File: config.mk
export PLATFORM = asap7
export DESIGN_NAME = uart_cmd_responder
export DESIGN_NICKNAME = d
export VERILOG_FILES = /design/src/rtl/uart_cmd_responder_pkg.sv /design/src/rtl/cmd_timeout_ctr.sv /design/src/rtl/uart_cmd_responder.sv
export SDC_FILE = /design/constraint.sdc
export NUM_CORES = 1
export LEC_CHECK = 0
export BUFFER_PORTS_ARGS = -buffer_cell BUFx3_ASAP7_75t_R
export CELL_PAD_IN_SITES_DETAIL_PLACEMENT = 1
export CELL_PAD_IN_SITES_GLOBAL_PLACEMENT = 1
export CORE_MARGIN = 1
export CORE_UTILIZATION = 35
export CORNER = BC
export DETAILED_ROUTE_END_ITERATION = 12
export MAX_ROUTING_LAYER = M5
export PLACE_DENSITY = 0.63
export SLEW_MARGIN = 10
export SYNTH_ARGS = -nofsm -noshare
export SYNTH_HDL_FRONTEND = slang
export SYNTH_SLANG_ARGS = --single-unit
export TNS_END_PERCENT = 30
File: constraint.sdc
# times in ps, capacitances in fF
create_clock -name clk -period 395 [get_ports clk]
set_input_delay 39.5 -clock clk [delete_from_list [all_inputs] [get_ports clk]]
set_output_delay 39.5 -clock clk [all_outputs]
set_load 0.5 [all_outputs]
File: src/rtl/uart_cmd_responder_pkg.sv
// Shared definitions for the host debug UART command responder: opcodes,
// FSM state encoding, the refused-read reply value and a state helper.
package uart_cmd_responder_pkg;

    localparam logic [7:0] CMD_WRITE        = 8'h02;
    localparam logic [7:0] CMD_READ         = 8'h03;
    localparam logic [7:0] CMD_HALT         = 8'h06;
    localparam logic [7:0] CMD_RUN          = 8'h07;
    localparam logic [7:0] READ_REFUSED_VAL = 8'hFF;

    typedef enum logic [2:0] {
        IDLE    = 3'd0,
        GET_AH  = 3'd1,
        GET_AL  = 3'd2,
        GET_D   = 3'd3,
        BUS_WR  = 3'd4,
        BUS_RD  = 3'd5,
        TX_REQ  = 3'd6,
        TX_WAIT = 3'd7
    } resp_state_t;

    // True while the FSM is collecting command bytes (inter-byte timeout armed).
    function automatic logic is_get_state(input resp_state_t s);
        return (s == GET_AH) || (s == GET_AL) || (s == GET_D);
    endfunction

endpackage

File: src/rtl/cmd_timeout_ctr.sv
// Saturating inter-byte timeout counter. Cleared on demand, counts while
// enabled, flags expiry when the count reaches TIMEOUT_CYC-1 and holds there.
module cmd_timeout_ctr #(
    parameter int TIMEOUT_CYC = 200000
) (
    input  logic clk,
    input  logic rst,
    input  logic clear,
    input  logic enable,
    output logic expire
);

    localparam int              CNT_W    = (TIMEOUT_CYC > 2) ? $clog2(TIMEOUT_CYC) : 1;
    localparam logic [CNT_W-1:0] CNT_LAST = CNT_W'(TIMEOUT_CYC - 1);
    localparam logic [CNT_W-1:0] CNT_ONE  = CNT_W'(1);

    logic [CNT_W-1:0] cnt_r;

    // Count up while enabled, saturating at the last value instead of wrapping.
    always_ff @(posedge clk) begin
        if (rst) begin
            cnt_r <= {CNT_W{1'b0}};
        end else if (clear) begin
            cnt_r <= {CNT_W{1'b0}};
        end else if (enable && (cnt_r != CNT_LAST)) begin
            cnt_r <= cnt_r + CNT_ONE;
        end else begin
            cnt_r <= cnt_r;
        end
    end

    assign expire = (cnt_r == CNT_LAST);

endmodule

File: src/rtl/uart_cmd_responder.sv
// Host debug UART command endpoint: parses WRITE/READ/HALT/RUN command bytes,
// drives CPU-bus accesses and the CPU halt line, and returns read data to UART_TX.
module uart_cmd_responder
    import uart_cmd_responder_pkg::*;
#(
    parameter int   TIMEOUT_CYC = 200000,
    parameter logic HALT_AT_RST = 1'b1
) (
    input  logic        clk,
    input  logic        rst,
    input  logic        rx_valid,
    input  logic [7:0]  rx_data,
    output logic        tx_start,
    output logic [7:0]  tx_data,
    input  logic        tx_active,
    input  logic        tx_done,
    output logic        bus_req,
    output logic        bus_we,
    output logic [15:0] bus_addr,
    output logic [7:0]  bus_wdata,
    input  logic [7:0]  bus_rdata,
    input  logic        bus_ack,
    output logic        cpu_halt,
    output logic        err_pulse
);

    resp_state_t state_r, state_s;
    logic [7:0]  addr_hi_r, addr_hi_s;
    logic [7:0]  addr_lo_r, addr_lo_s;
    logic        is_read_r, is_read_s;
    logic        cpu_halt_r, cpu_halt_s;
    logic        tx_start_r, tx_start_s;
    logic [7:0]  tx_data_r, tx_data_s;
    logic        bus_req_r, bus_req_s;
    logic        bus_we_r, bus_we_s;
    logic [15:0] bus_addr_r, bus_addr_s;
    logic [7:0]  bus_wdata_r, bus_wdata_s;
    logic        err_r, err_s;
    logic        expire_s;

    // Timeout only runs while collecting bytes; any received byte restarts it.
    cmd_timeout_ctr #(.TIMEOUT_CYC(TIMEOUT_CYC)) u_timeout (
        .clk    (clk),
        .rst    (rst),
        .clear  (rx_valid || !is_get_state(state_r)),
        .enable (is_get_state(state_r)),
        .expire (expire_s)
    );

    // Next-state and next-output decode; a received byte always beats a same-cycle timeout.
    always_comb begin
        state_s     = state_r;
        addr_hi_s   = addr_hi_r;
        addr_lo_s   = addr_lo_r;
        is_read_s   = is_read_r;
        cpu_halt_s  = cpu_halt_r;
        tx_start_s  = 1'b0;
        tx_data_s   = tx_data_r;
        bus_req_s   = bus_req_r;
        bus_we_s    = bus_we_r;
        bus_addr_s  = bus_addr_r;
        bus_wdata_s = bus_wdata_r;
        err_s       = 1'b0;

        case (state_r)
            IDLE: begin
                if (rx_valid) begin
                    case (rx_data)
                        CMD_WRITE: begin
                            is_read_s = 1'b0;
                            state_s   = GET_AH;
                        end
                        CMD_READ: begin
                            is_read_s = 1'b1;
                            state_s   = GET_AH;
                        end
                        CMD_HALT: cpu_halt_s = 1'b1;
                        CMD_RUN:  cpu_halt_s = 1'b0;
                        default:  state_s    = IDLE;
                    endcase
                end else begin
                    state_s = IDLE;
                end
            end

            GET_AH: begin
                if (rx_valid) begin
                    addr_hi_s = rx_data;
                    state_s   = GET_AL;
                end else if (expire_s) begin
                    addr_hi_s = 8'h00;
                    addr_lo_s = 8'h00;
                    err_s     = 1'b1;
                    state_s   = IDLE;
                end else begin
                    state_s = GET_AH;
                end
            end

            GET_AL: begin
                if (rx_valid) begin
                    addr_lo_s = rx_data;
                    if (!is_read_r) begin
                        state_s = GET_D;
                    end else if (cpu_halt_r) begin
                        bus_req_s  = 1'b1;
                        bus_we_s   = 1'b0;
                        bus_addr_s = {addr_hi_r, rx_data};
                        state_s    = BUS_RD;
                    end else begin
                        // Refused read still answers so the host stays byte-aligned.
                        tx_data_s = READ_REFUSED_VAL;
                        err_s     = 1'b1;
                        state_s   = TX_REQ;
                    end
                end else if (expire_s) begin
                    addr_hi_s = 8'h00;
                    addr_lo_s = 8'h00;
                    err_s     = 1'b1;
                    state_s   = IDLE;
                end else begin
                    state_s = GET_AL;
                end
            end

            GET_D: begin
                if (rx_valid) begin
                    if (cpu_halt_r) begin
                        bus_req_s   = 1'b1;
                        bus_we_s    = 1'b1;
                        bus_addr_s  = {addr_hi_r, addr_lo_r};
                        bus_wdata_s = rx_data;
                        state_s     = BUS_WR;
                    end else begin
                        err_s   = 1'b1;
                        state_s = IDLE;
                    end
                end else if (expire_s) begin
                    addr_hi_s = 8'h00;
                    addr_lo_s = 8'h00;
                    err_s     = 1'b1;
                    state_s   = IDLE;
                end else begin
                    state_s = GET_D;
                end
            end

            BUS_WR: begin
                err_s = rx_valid;
                if (bus_ack) begin
                    bus_req_s = 1'b0;
                    state_s   = IDLE;
                end else begin
                    state_s = BUS_WR;
                end
            end

            BUS_RD: begin
                err_s = rx_valid;
                if (bus_ack) begin
                    bus_req_s = 1'b0;
                    tx_data_s = bus_rdata;
                    state_s   = TX_REQ;
                end else begin
                    state_s = BUS_RD;
                end
            end

            TX_REQ: begin
                err_s = rx_valid;
                if (!tx_active) begin
                    tx_start_s = 1'b1;
                    state_s    = TX_WAIT;
                end else begin
                    state_s = TX_REQ;
                end
            end

            TX_WAIT: begin
                err_s = rx_valid;
                if (tx_done) begin
                    state_s = IDLE;
                end else begin
                    state_s = TX_WAIT;
                end
            end

            default: begin
                bus_req_s = 1'b0;
                state_s   = IDLE;
            end
        endcase
    end

    // State and output registers; reset aborts any command and releases the bus at once.
    always_ff @(posedge clk) begin
        if (rst) begin
            state_r     <= IDLE;
            addr_hi_r   <= 8'h00;
            addr_lo_r   <= 8'h00;
            is_read_r   <= 1'b0;
            cpu_halt_r  <= HALT_AT_RST;
            tx_start_r  <= 1'b0;
            tx_data_r   <= 8'h00;
            bus_req_r   <= 1'b0;
            bus_we_r    <= 1'b0;
            bus_addr_r  <= 16'h0000;
            bus_wdata_r <= 8'h00;
            err_r       <= 1'b0;
        end else begin
            state_r     <= state_s;
            addr_hi_r   <= addr_hi_s;
            addr_lo_r   <= addr_lo_s;
            is_read_r   <= is_read_s;
            cpu_halt_r  <= cpu_halt_s;
            tx_start_r  <= tx_start_s;
            tx_data_r   <= tx_data_s;
            bus_req_r   <= bus_req_s;
            bus_we_r    <= bus_we_s;
            bus_addr_r  <= bus_addr_s;
            bus_wdata_r <= bus_wdata_s;
            err_r       <= err_s;
        end
    end

    assign tx_start  = tx_start_r;
    assign tx_data   = tx_data_r;
    assign bus_req   = bus_req_r;
    assign bus_we    = bus_we_r;
    assign bus_addr  = bus_addr_r;
    assign bus_wdata = bus_wdata_r;
    assign cpu_halt  = cpu_halt_r;
    assign err_pulse = err_r;

endmodule

==> results of run 1 <==
-- area by class of cell --
type,count,area (µm²)
well taps,88,2.57
inverters,72,3.18
clock buffers,15,2.61
flip-flops and latches,75,21.9
repair buffers,60,5.25
fillers,906,84.1
multi-input cells,232,24.7
-- placed cells by master (no fill, tap or decap), drive strengths merged --
cell type	count
OR4	10
AND5	2
OR2	8
NOR3	1
AOI211	10
OA21	2
AO32	17
AO21	8
OR3	21
OR5	13
AOI21	4
NOR2	8
AND2	12
AND4	12
XOR2	1
OA211	38
OAI21	9
DFFHQN	75
NAND2	35
AOI22	1
INV	72
XNOR2	4
BUF	75
AND3	15
AOI221	1
-- state kept, by name, indices dropped and copies added, names as in the netlist --
register,flops
tx_data,8
cpu_halt,1
is_read_r,1
tx_start,1
err_pulse,1
bus_addr,16
u_timeout.cnt_r,18
state_r,3
addr_lo_r,8
bus_req,1
bus_wdata,8
bus_we,1
addr_hi_r,8
-- kinds of logic (layout without fill, tap and decap cells) --
group                  after synthesis  in the layout  synth area share, %
AND/OR/NAND/NOR                    137            137                 24.8
buffers and inverters               99            147                 10.8
AO/OA/AOI/OAI                       90             90                 21.0
flip-flops                          75             75                 41.9
XOR/XNOR                             5              5                 1.54
-- where the power goes --
group	internal, µW	switching [µW]
combinational	8.16	12.1
clock	178	102
sequential	285	0.310
total	472	114
-- per-layer routing --
| metal | track usage [%] | vias to the layer above |
|---|---|---|
| M1 | - | 1510 |
| M2 | 17.3 | 2064 |
| M7 | - | - |
| M6 | - | 0 |
| M3 | 12.7 | 148 |
| M4 | 2.45 | 34 |
| M5 | 2.20 | 0 |
-- path summary, 6_finish.rpt --
check                                            endpoint  slack, ps  depth (start not counted)
worst max register to register    state_r[2]$_SDFFE_PP0P_        107                          6
worst max-delay path              state_r[2]$_SDFFE_PP0P_        107                          6
worst min register to register   bus_addr[1]$_SDFFE_PP0P_         40                          1
worst min-delay path            addr_hi_r[4]$_SDFFE_PP0P_          8                          2
-- through the flow --
| stage | utilization (%) | instances | cell area (µm²) | hold slack (ps) |
|---|---|---|---|---|
| finish | 41.7 | 542 | 60.2 | 8.31 |
| floorplan | - | 406 | 52.2 | 39.0 |
| detailed placement | 39.9 | 527 | 57.6 | 40.5 |
| CTS | 41.7 | 542 | 60.2 | 6.75 |
| global route | 41.7 | 542 | 60.2 | 5.54 |
| global placement | 39.9 | 527 | 57.6 | 40.7 |
==> run metrics, run 1 <==
Syn-to-layout area delta 15.3%; CTS Sinks 75; Leakage 0.0388 µW; Least-Margin Pin Slew 119 ps; WL M2 510 µm; post-place setup slack 111 ps; vias per cell 6.93; FP Rows 44; CTS tree built; Critical Path End Type register; Setup Buffers After CTS 0; vias in the first global route 3,551; Synth Flop Type DFFHQNx1; M3 WL 496 µm; CP startpoint state_r[2]$_SDFFE_PP0P_; Post-Syn Nets 428; M4 WL 88 µm; share of layout cells above drive strength 1 32.2%; ys async rst share 0%; Max VDD drop 0.00230 V; Hold Vio Cnt, Final 0; via count 3,756; Gate Count Post-Synth 406; Worst-path clk slew 19 ps; Clock Skews 2.89 ps; Setup WS post-layout 107 ps; worst-skew pair later-pin latency 47 ps; RSZ-0062 raised after global routing false; class of the worst hold path in -> reg; crit path kind reg -> reg; hold buffers post-CTS 0; Final HPWL DP 822 µm; total grt overflow 0; mapped cell area 52.2 µm²; status finished, final reports clean; Slew Viols, Final 0; first-pass GRT wire length 1790 µm; CP max stage delay 65 ps; DRT Wirelength 1130 µm; crit-path cells BUFx3 -> INVx1 -> OR3x1 -> OR2x2 -> OA211x2 -> NOR2x2; Final min period 288 ps; register area share after synthesis 41.9%; reg2reg start state_r[2]$_SDFFE_PP0P_; DRT Pass-1 Iters 2; drt drc 0; post-CTS sizing 0; fmax 3470 MHz; Starting Density 36.2%; H-tree Lvls 3; final antenna-violating net count 0; Synth area leader DFFHQNx1; CP arrival 329 ps; Setup violations, final 0; total CTS buffers 9; pwr/cell area 9730 mW/mm²; Net count, final 472; Tcrit/Tclk final 72.9%; Crit-path slowest cell OR3x1; ANT cells 0; Core ar. 144 µm²; CP top delay family simple AND/OR/NAND/NOR gates; top post-synthesis cells by count DFFHQNx1, INVx1, OA211x2; Crit path buffers/inverters 2; Die ar. 202 µm²; CP Data Required Time 436 ps; Root Driver BUFx4; die width 14.2 µm; Ports 59; top-count cell post-synth DFFHQNx1; headroom to the max-slew limit 62.9%; clk buf depth 2; worst hold start rx_data[4]; WL per Instance 2.09 µm; IO buf count 58; startpoint types register; Initial DRC Count 65; area share of the largest cell type after synthesis 41.9%; Top Metal Used M5; pin count of the biggest net entering global routing 29; Netlist cell types 36; max cap viols 0; Avg Cell Area, Syn 0.129 µm²; setup TNS 0 ps; chip height 14.2 µm; routability cong. 0.560; number of synthesized register bits 75; total power 586 µW; total track usage 9.19%; Critical Path Fanout Max 22; ranking of synthesized cells by area DFFHQNx1, OA211x2, INVx1; yosys warns 1
No activity file was read; power rests on OpenSTA's default activity.
==> run 2, diff against run 1 <==
Settings changed: ABC_AREA set to 1.
Clock period 395 ps to 297 ps, I/O delays scaled along.
==> run 2 against run 1 <==
Against the previous run: die area up 15%; clock skew rose by 0.60 ps; global-route usage is 0.090 points lower; critical path depth unchanged; utilization fell by 0.66 points; design area rose by 16%; sequential cell count did not move; fmax rose by 18%; combinational power increased by 100%; first-iteration DRC count fell by 26%.
==> run metrics, run 2 <==
pin count of the biggest net entering global routing 30; Ports 59; Critical Path End Type register; CTS tree built; top-count cell post-synth INVx1; register area share after synthesis 35.6%; CP Data Required Time 344 ps; via count 4,102; adder-cell share of the synthesized area 0%; FF/Latch Area 21.9 µm²; Critical Path Fanout Max 19; Avg Cell Area, Syn 0.121 µm²; clk buf depth 2; Tcrit/Tclk final 82.0%; Gate Count Post-Synth 508; worst-skew pair later-pin latency 48 ps; number of synthesized register bits 75; status finished, final reports clean; vias in the first global route 4,188; die width 15.2 µm; Setup Buffers After CTS 0; final antenna-violating net count 0; setup TNS 0 ps; top post-synthesis cells by count INVx1, DFFHQNx1, NAND2x1; Netlist cell types 29; commonest non-fill, non-tap cells in the layout INVx1, DFFHQNx1, NAND2x1; routability cong. 0.567; Syn-to-layout area delta 14.2%; Post-Syn Nets 530; Root Driver BUFx4; simple-gate share of the synthesized area 23.5%; WL per Instance 1.89 µm; class of the worst hold path in -> reg; Setup WS post-layout 53.3 ps; total track usage 9.10%; DRT Wirelength 1260 µm; Clock Skews 3.49 ps; total CTS buffers 9; Filler cells 1,106; dpl cells 641; drt drc 0; final instance area 70.1 µm²; first-pass GRT wire length 2040 µm; area share of the largest cell type after synthesis 35.6%; reg2reg start state_r[2]$_SDFFE_PP0P_; Initial DRC Count 48; Net count, final 587; ranking of synthesized cells by area DFFHQNx1, AOI21x1, NAND2x1; multi-input logic area 32.6 µm²; crit path kind reg -> reg; Reg with most FFs u_timeout.cnt_r; chip height 15.2 µm; Synth Flop Type DFFHQNx1; DRT Pass-1 Iters 4; final non-filler cell total 666; yosys warns 1; xor/xnor share of the synthesized area 2.35%; Slew Viols, Final 0; Leakage 0.0447 µW; Synth area leader DFFHQNx1; CP startpoint state_r[2]$_SDFFE_PP0P_; main combinational cell family by area after synthesis compound AO/OA/AOI/OAI gates; share of layout cells above drive strength 1 30.7%; CP arrival 291 ps; headroom to the max-slew limit 63.4%; mapped cell area 61.4 µm²; post-place setup slack 53.1 ps; total power 745 µW; Final min period 244 ps; H-tree Lvls 3; Hold Vio Cnt, Final 0; Compound-Gate Fraction of Synth Area 27.2%; total grt overflow 0; Worst-path clk slew 18 ps; Setup violations, final 0; fmax 4100 MHz; Starting Density 36.0%; CTS Sinks 75; FP Rows 48; max cap viols 0; commonest non-fill, non-tap cell in the layout INVx1; RSZ-0062 raised after global routing false; Final HPWL DP 955 µm; Die ar. 232 µm²; ys async rst share 0%; ANT cells 0; Max VDD drop 0.00257 V; worst hold start rx_data[0]; max FFs per register 18; startpoint types register; Area after DPL 67.2 µm²; Least-Margin Pin Slew 117 ps; IO buf count 58; pwr/cell area 10,600 mW/mm²; vias per cell 6.16; Core ar. 171 µm²
==> run 2: cell families (layout without fill, tap and decap cells) <==
kind of cell | count (synthesis) | count (layout)
flops | 75 | 75
buf+inv | 125 | 187
xor+xnor | 9 | 9
simple gates | 148 | 148
compound gates | 151 | 151
==> run 2: layer usage <==
layer	GRT usage [%]	wire (µm)	up-vias	part of all wire (%)
M1	-	-	1718	-
M6	-	0	0	0
M3	13.1	583	122	46
M7	-	0	-	0
M4	1.63	57	40	4.5
M5	2.68	45	0	3.6
M2	16.7	574	2222	46
==> run 2: final cells by class <==
class / instances / area share (%)
clock buffer: 13 / 2.77
clock inverter: 3 / 0.395
inverter: 100 / 6.47
multi-input combinational: 308 / 46.5
sequential: 75 / 31.2
tap: 96 / 3.99
timing repair buffer: 71 / 8.67
==> run 2: power by group <==
group | switching, µW | internal [µW] | leakage [µW]
Combinational | 24.0 | 17.0 | 0.0305
Clock | 147 | 177 | 0.00190
Sequential | 0.350 | 379 | 0.0123
==> run 2: path summary, 6_finish.rpt <==
| path | cells after the start | slack [ps] | to |
|---|---|---|---|
| worst min-delay path | 3 | 4 | cpu_halt$_SDFFE_PP1P_ |
| worst max register to register | 6 | 53 | bus_addr[8]$_SDFFE_PP0P_ |
| worst min register to register | 1 | 43 | bus_req$_SDFFE_PP0P_ |
| worst max-delay path | 6 | 53 | bus_addr[8]$_SDFFE_PP0P_ |
==> run 2: metrics by stage <==
stage	util (%)	hold slack (ps)
global placement	39.4	43.0
detailed placement	39.4	42.9
global route	41.1	1.71
floorplan	-	34.8
finish	41.1	4.22
CTS	41.1	2.00
==> run 2: timing repair <==
action                    4_1_cts  5_1_grt
hold endpoints to repair       14        0
resized for setup               0        0
hold buffers                    9        0
==> run 2: critical path, stage by stage, from the launching register on <==
cell and delay, ps:
DFFHQNx1 58, INVx3 20, NOR2x2 16, NAND2x1 22
AO21x1 52, INVx3 34, OA21x2 28
==> run 3, diff against run 2 <==
Settings changed: PLACE_DENSITY 0.63 to 0.65.
Clock period 297 ps to 210 ps, I/O delays scaled along.
==> run 3 against run 2 <==
Against the previous run: hold slack lost 2.2 ps; clock skew shrank 0.43 ps; utilization grew 1.1 points; sequential power grew 42%; highest routed layer unchanged.
==> run metrics, run 3 (synthesis gave the netlist of run 2 again) <==
CTS tree built; Net count, final 611; Critical Path End Type register; ANT cells 0; crit path kind reg -> reg; total grt overflow 0; class of the worst hold path in -> reg; fmax 5090 MHz; post-CTS sizing 0; total track usage 8.93%; Core ar. 171 µm²; Final HPWL DP 950 µm; Area after DPL 68.2 µm²; vias per cell 6.10; commonest non-fill, non-tap cell in the layout INVx1; Tcrit/Tclk final 93.6%; Setup violations, final 0; post-layout util 42.1%; DRT Wirelength 1250 µm; status finished, final reports clean; Reg with most FFs u_timeout.cnt_r; CTS Sinks 75; commonest non-fill, non-tap cells in the layout INVx1, DFFHQNx1, BUFx3; CP arrival 243 ps; Syn-to-layout area delta 17.1%; FP Rows 48; setup TNS 0 ps; IO buf count 58; Hold Vio Cnt, Final 0; WL per Instance 1.81 µm; Least-Margin Pin Slew 87.8 ps; DRT Pass-1 Iters 3; Final min period 196 ps; final antenna-violating net count 0; Ports 59; worst-skew pair later-pin latency 48 ps; Die ar. 232 µm²; vias in the first global route 4,313; r2r worst-path depth 6; share of layout cells above drive strength 1 33.5%; final instance area 71.9 µm²; H-tree Lvls 3; pin count of the biggest net entering global routing 30; first-pass GRT wire length 2030 µm; RSZ-0062 raised after global routing false; dpl cells 650; clk buf depth 2; final non-filler cell total 690; Max VDD drop 0.00362 V; CP Data Required Time 257 ps; max cap viols 0; Root Driver BUFx4; routability cong. 0.548; drt drc 0; headroom to the max-slew limit 72.6%; pwr/cell area 14,200 mW/mm²; Initial DRC Count 49; via count 4,210; Slew Viols, Final 0; die width 15.2 µm; chip height 15.2 µm; Worst-path clk slew 19 ps; Hold Path Depth 4; Clock Skews 3.06 ps; startpoint types register; total CTS buffers 9; max FFs per register 18; Critical Path Fanout Max 19; Starting Density 36.0%; Leakage 0.0467 µW
run 3: path summary, 6_finish.rpt:
| kind | start | endpoint | slack [ps] |
|---|---|---|---|
| hold reg to reg | bus_req$_SDFFE_PP0P_ | bus_req$_SDFFE_PP0P_ | 43 |
| setup / recovery | state_r[1]$_SDFFE_PP0P_ | bus_addr[13]$_SDFFE_PP0P_ | 14 |
| hold / removal | rx_data[6] | addr_lo_r[6]$_SDFFE_PP0P_ | 2 |
| setup reg to reg | state_r[1]$_SDFFE_PP0P_ | bus_addr[13]$_SDFFE_PP0P_ | 14 |
run 3: through the flow:
stage	setup slack, ps	total power (µW)	hold WS [ps]
floorplan	15.6	595	26.1
global placement	12.9	613	34.6
detailed placement	11.2	613	34.8
CTS	13.5	1030	0.0342
global route	3.94	1050	0.579
finish	13.5	1020	1.97
run 3: final cells by class:
type                       instances  area, µm²
tap                               96       2.80
clock inverter                     2      0.175
fill                            1119       98.8
timing repair buffer              95       8.14
multi-input combinational        308       32.6
clock buffer                      14       1.81
inverter                         100       4.53
sequential                        75       21.9
run 3: per-layer routing:
layer / GRT usage [%] / vias up / wire length (µm)
M3: 13.7 / 121 / 600
M7: - / - / 0
M2: 15.2 / 2271 / 537
M1: - / 1766 / -
M5: 2.81 / 0 / 58
M4: 1.70 / 52 / 53
M6: - / 0 / 0
run 3: power breakdown:
| group | total (µW) | switching (µW) | internal (µW) |
|---|---|---|---|
| Combinational | 65.0 | 36.0 | 29.0 |
| Sequential | 537 | 0.419 | 536 |
| Clock | 421 | 199 | 222 |
| Total | 1020 | 236 | 787 |
run 3: repair_timing:
| item | in CTS | in global routing |
|---|---|---|
| setup buffers | 0 | 0 |
| hold endpoints to repair | 23 | 8 |
| hold buffers | 16 | 8 |
run 3: critical path, stage by stage (launching register included):
cell,delay (ps)
DFFHQNx1,58
NOR2x2,22
NAND2x1,21
AO21x1,15
BUFx3,24
INVx3,25
OA21x2,24
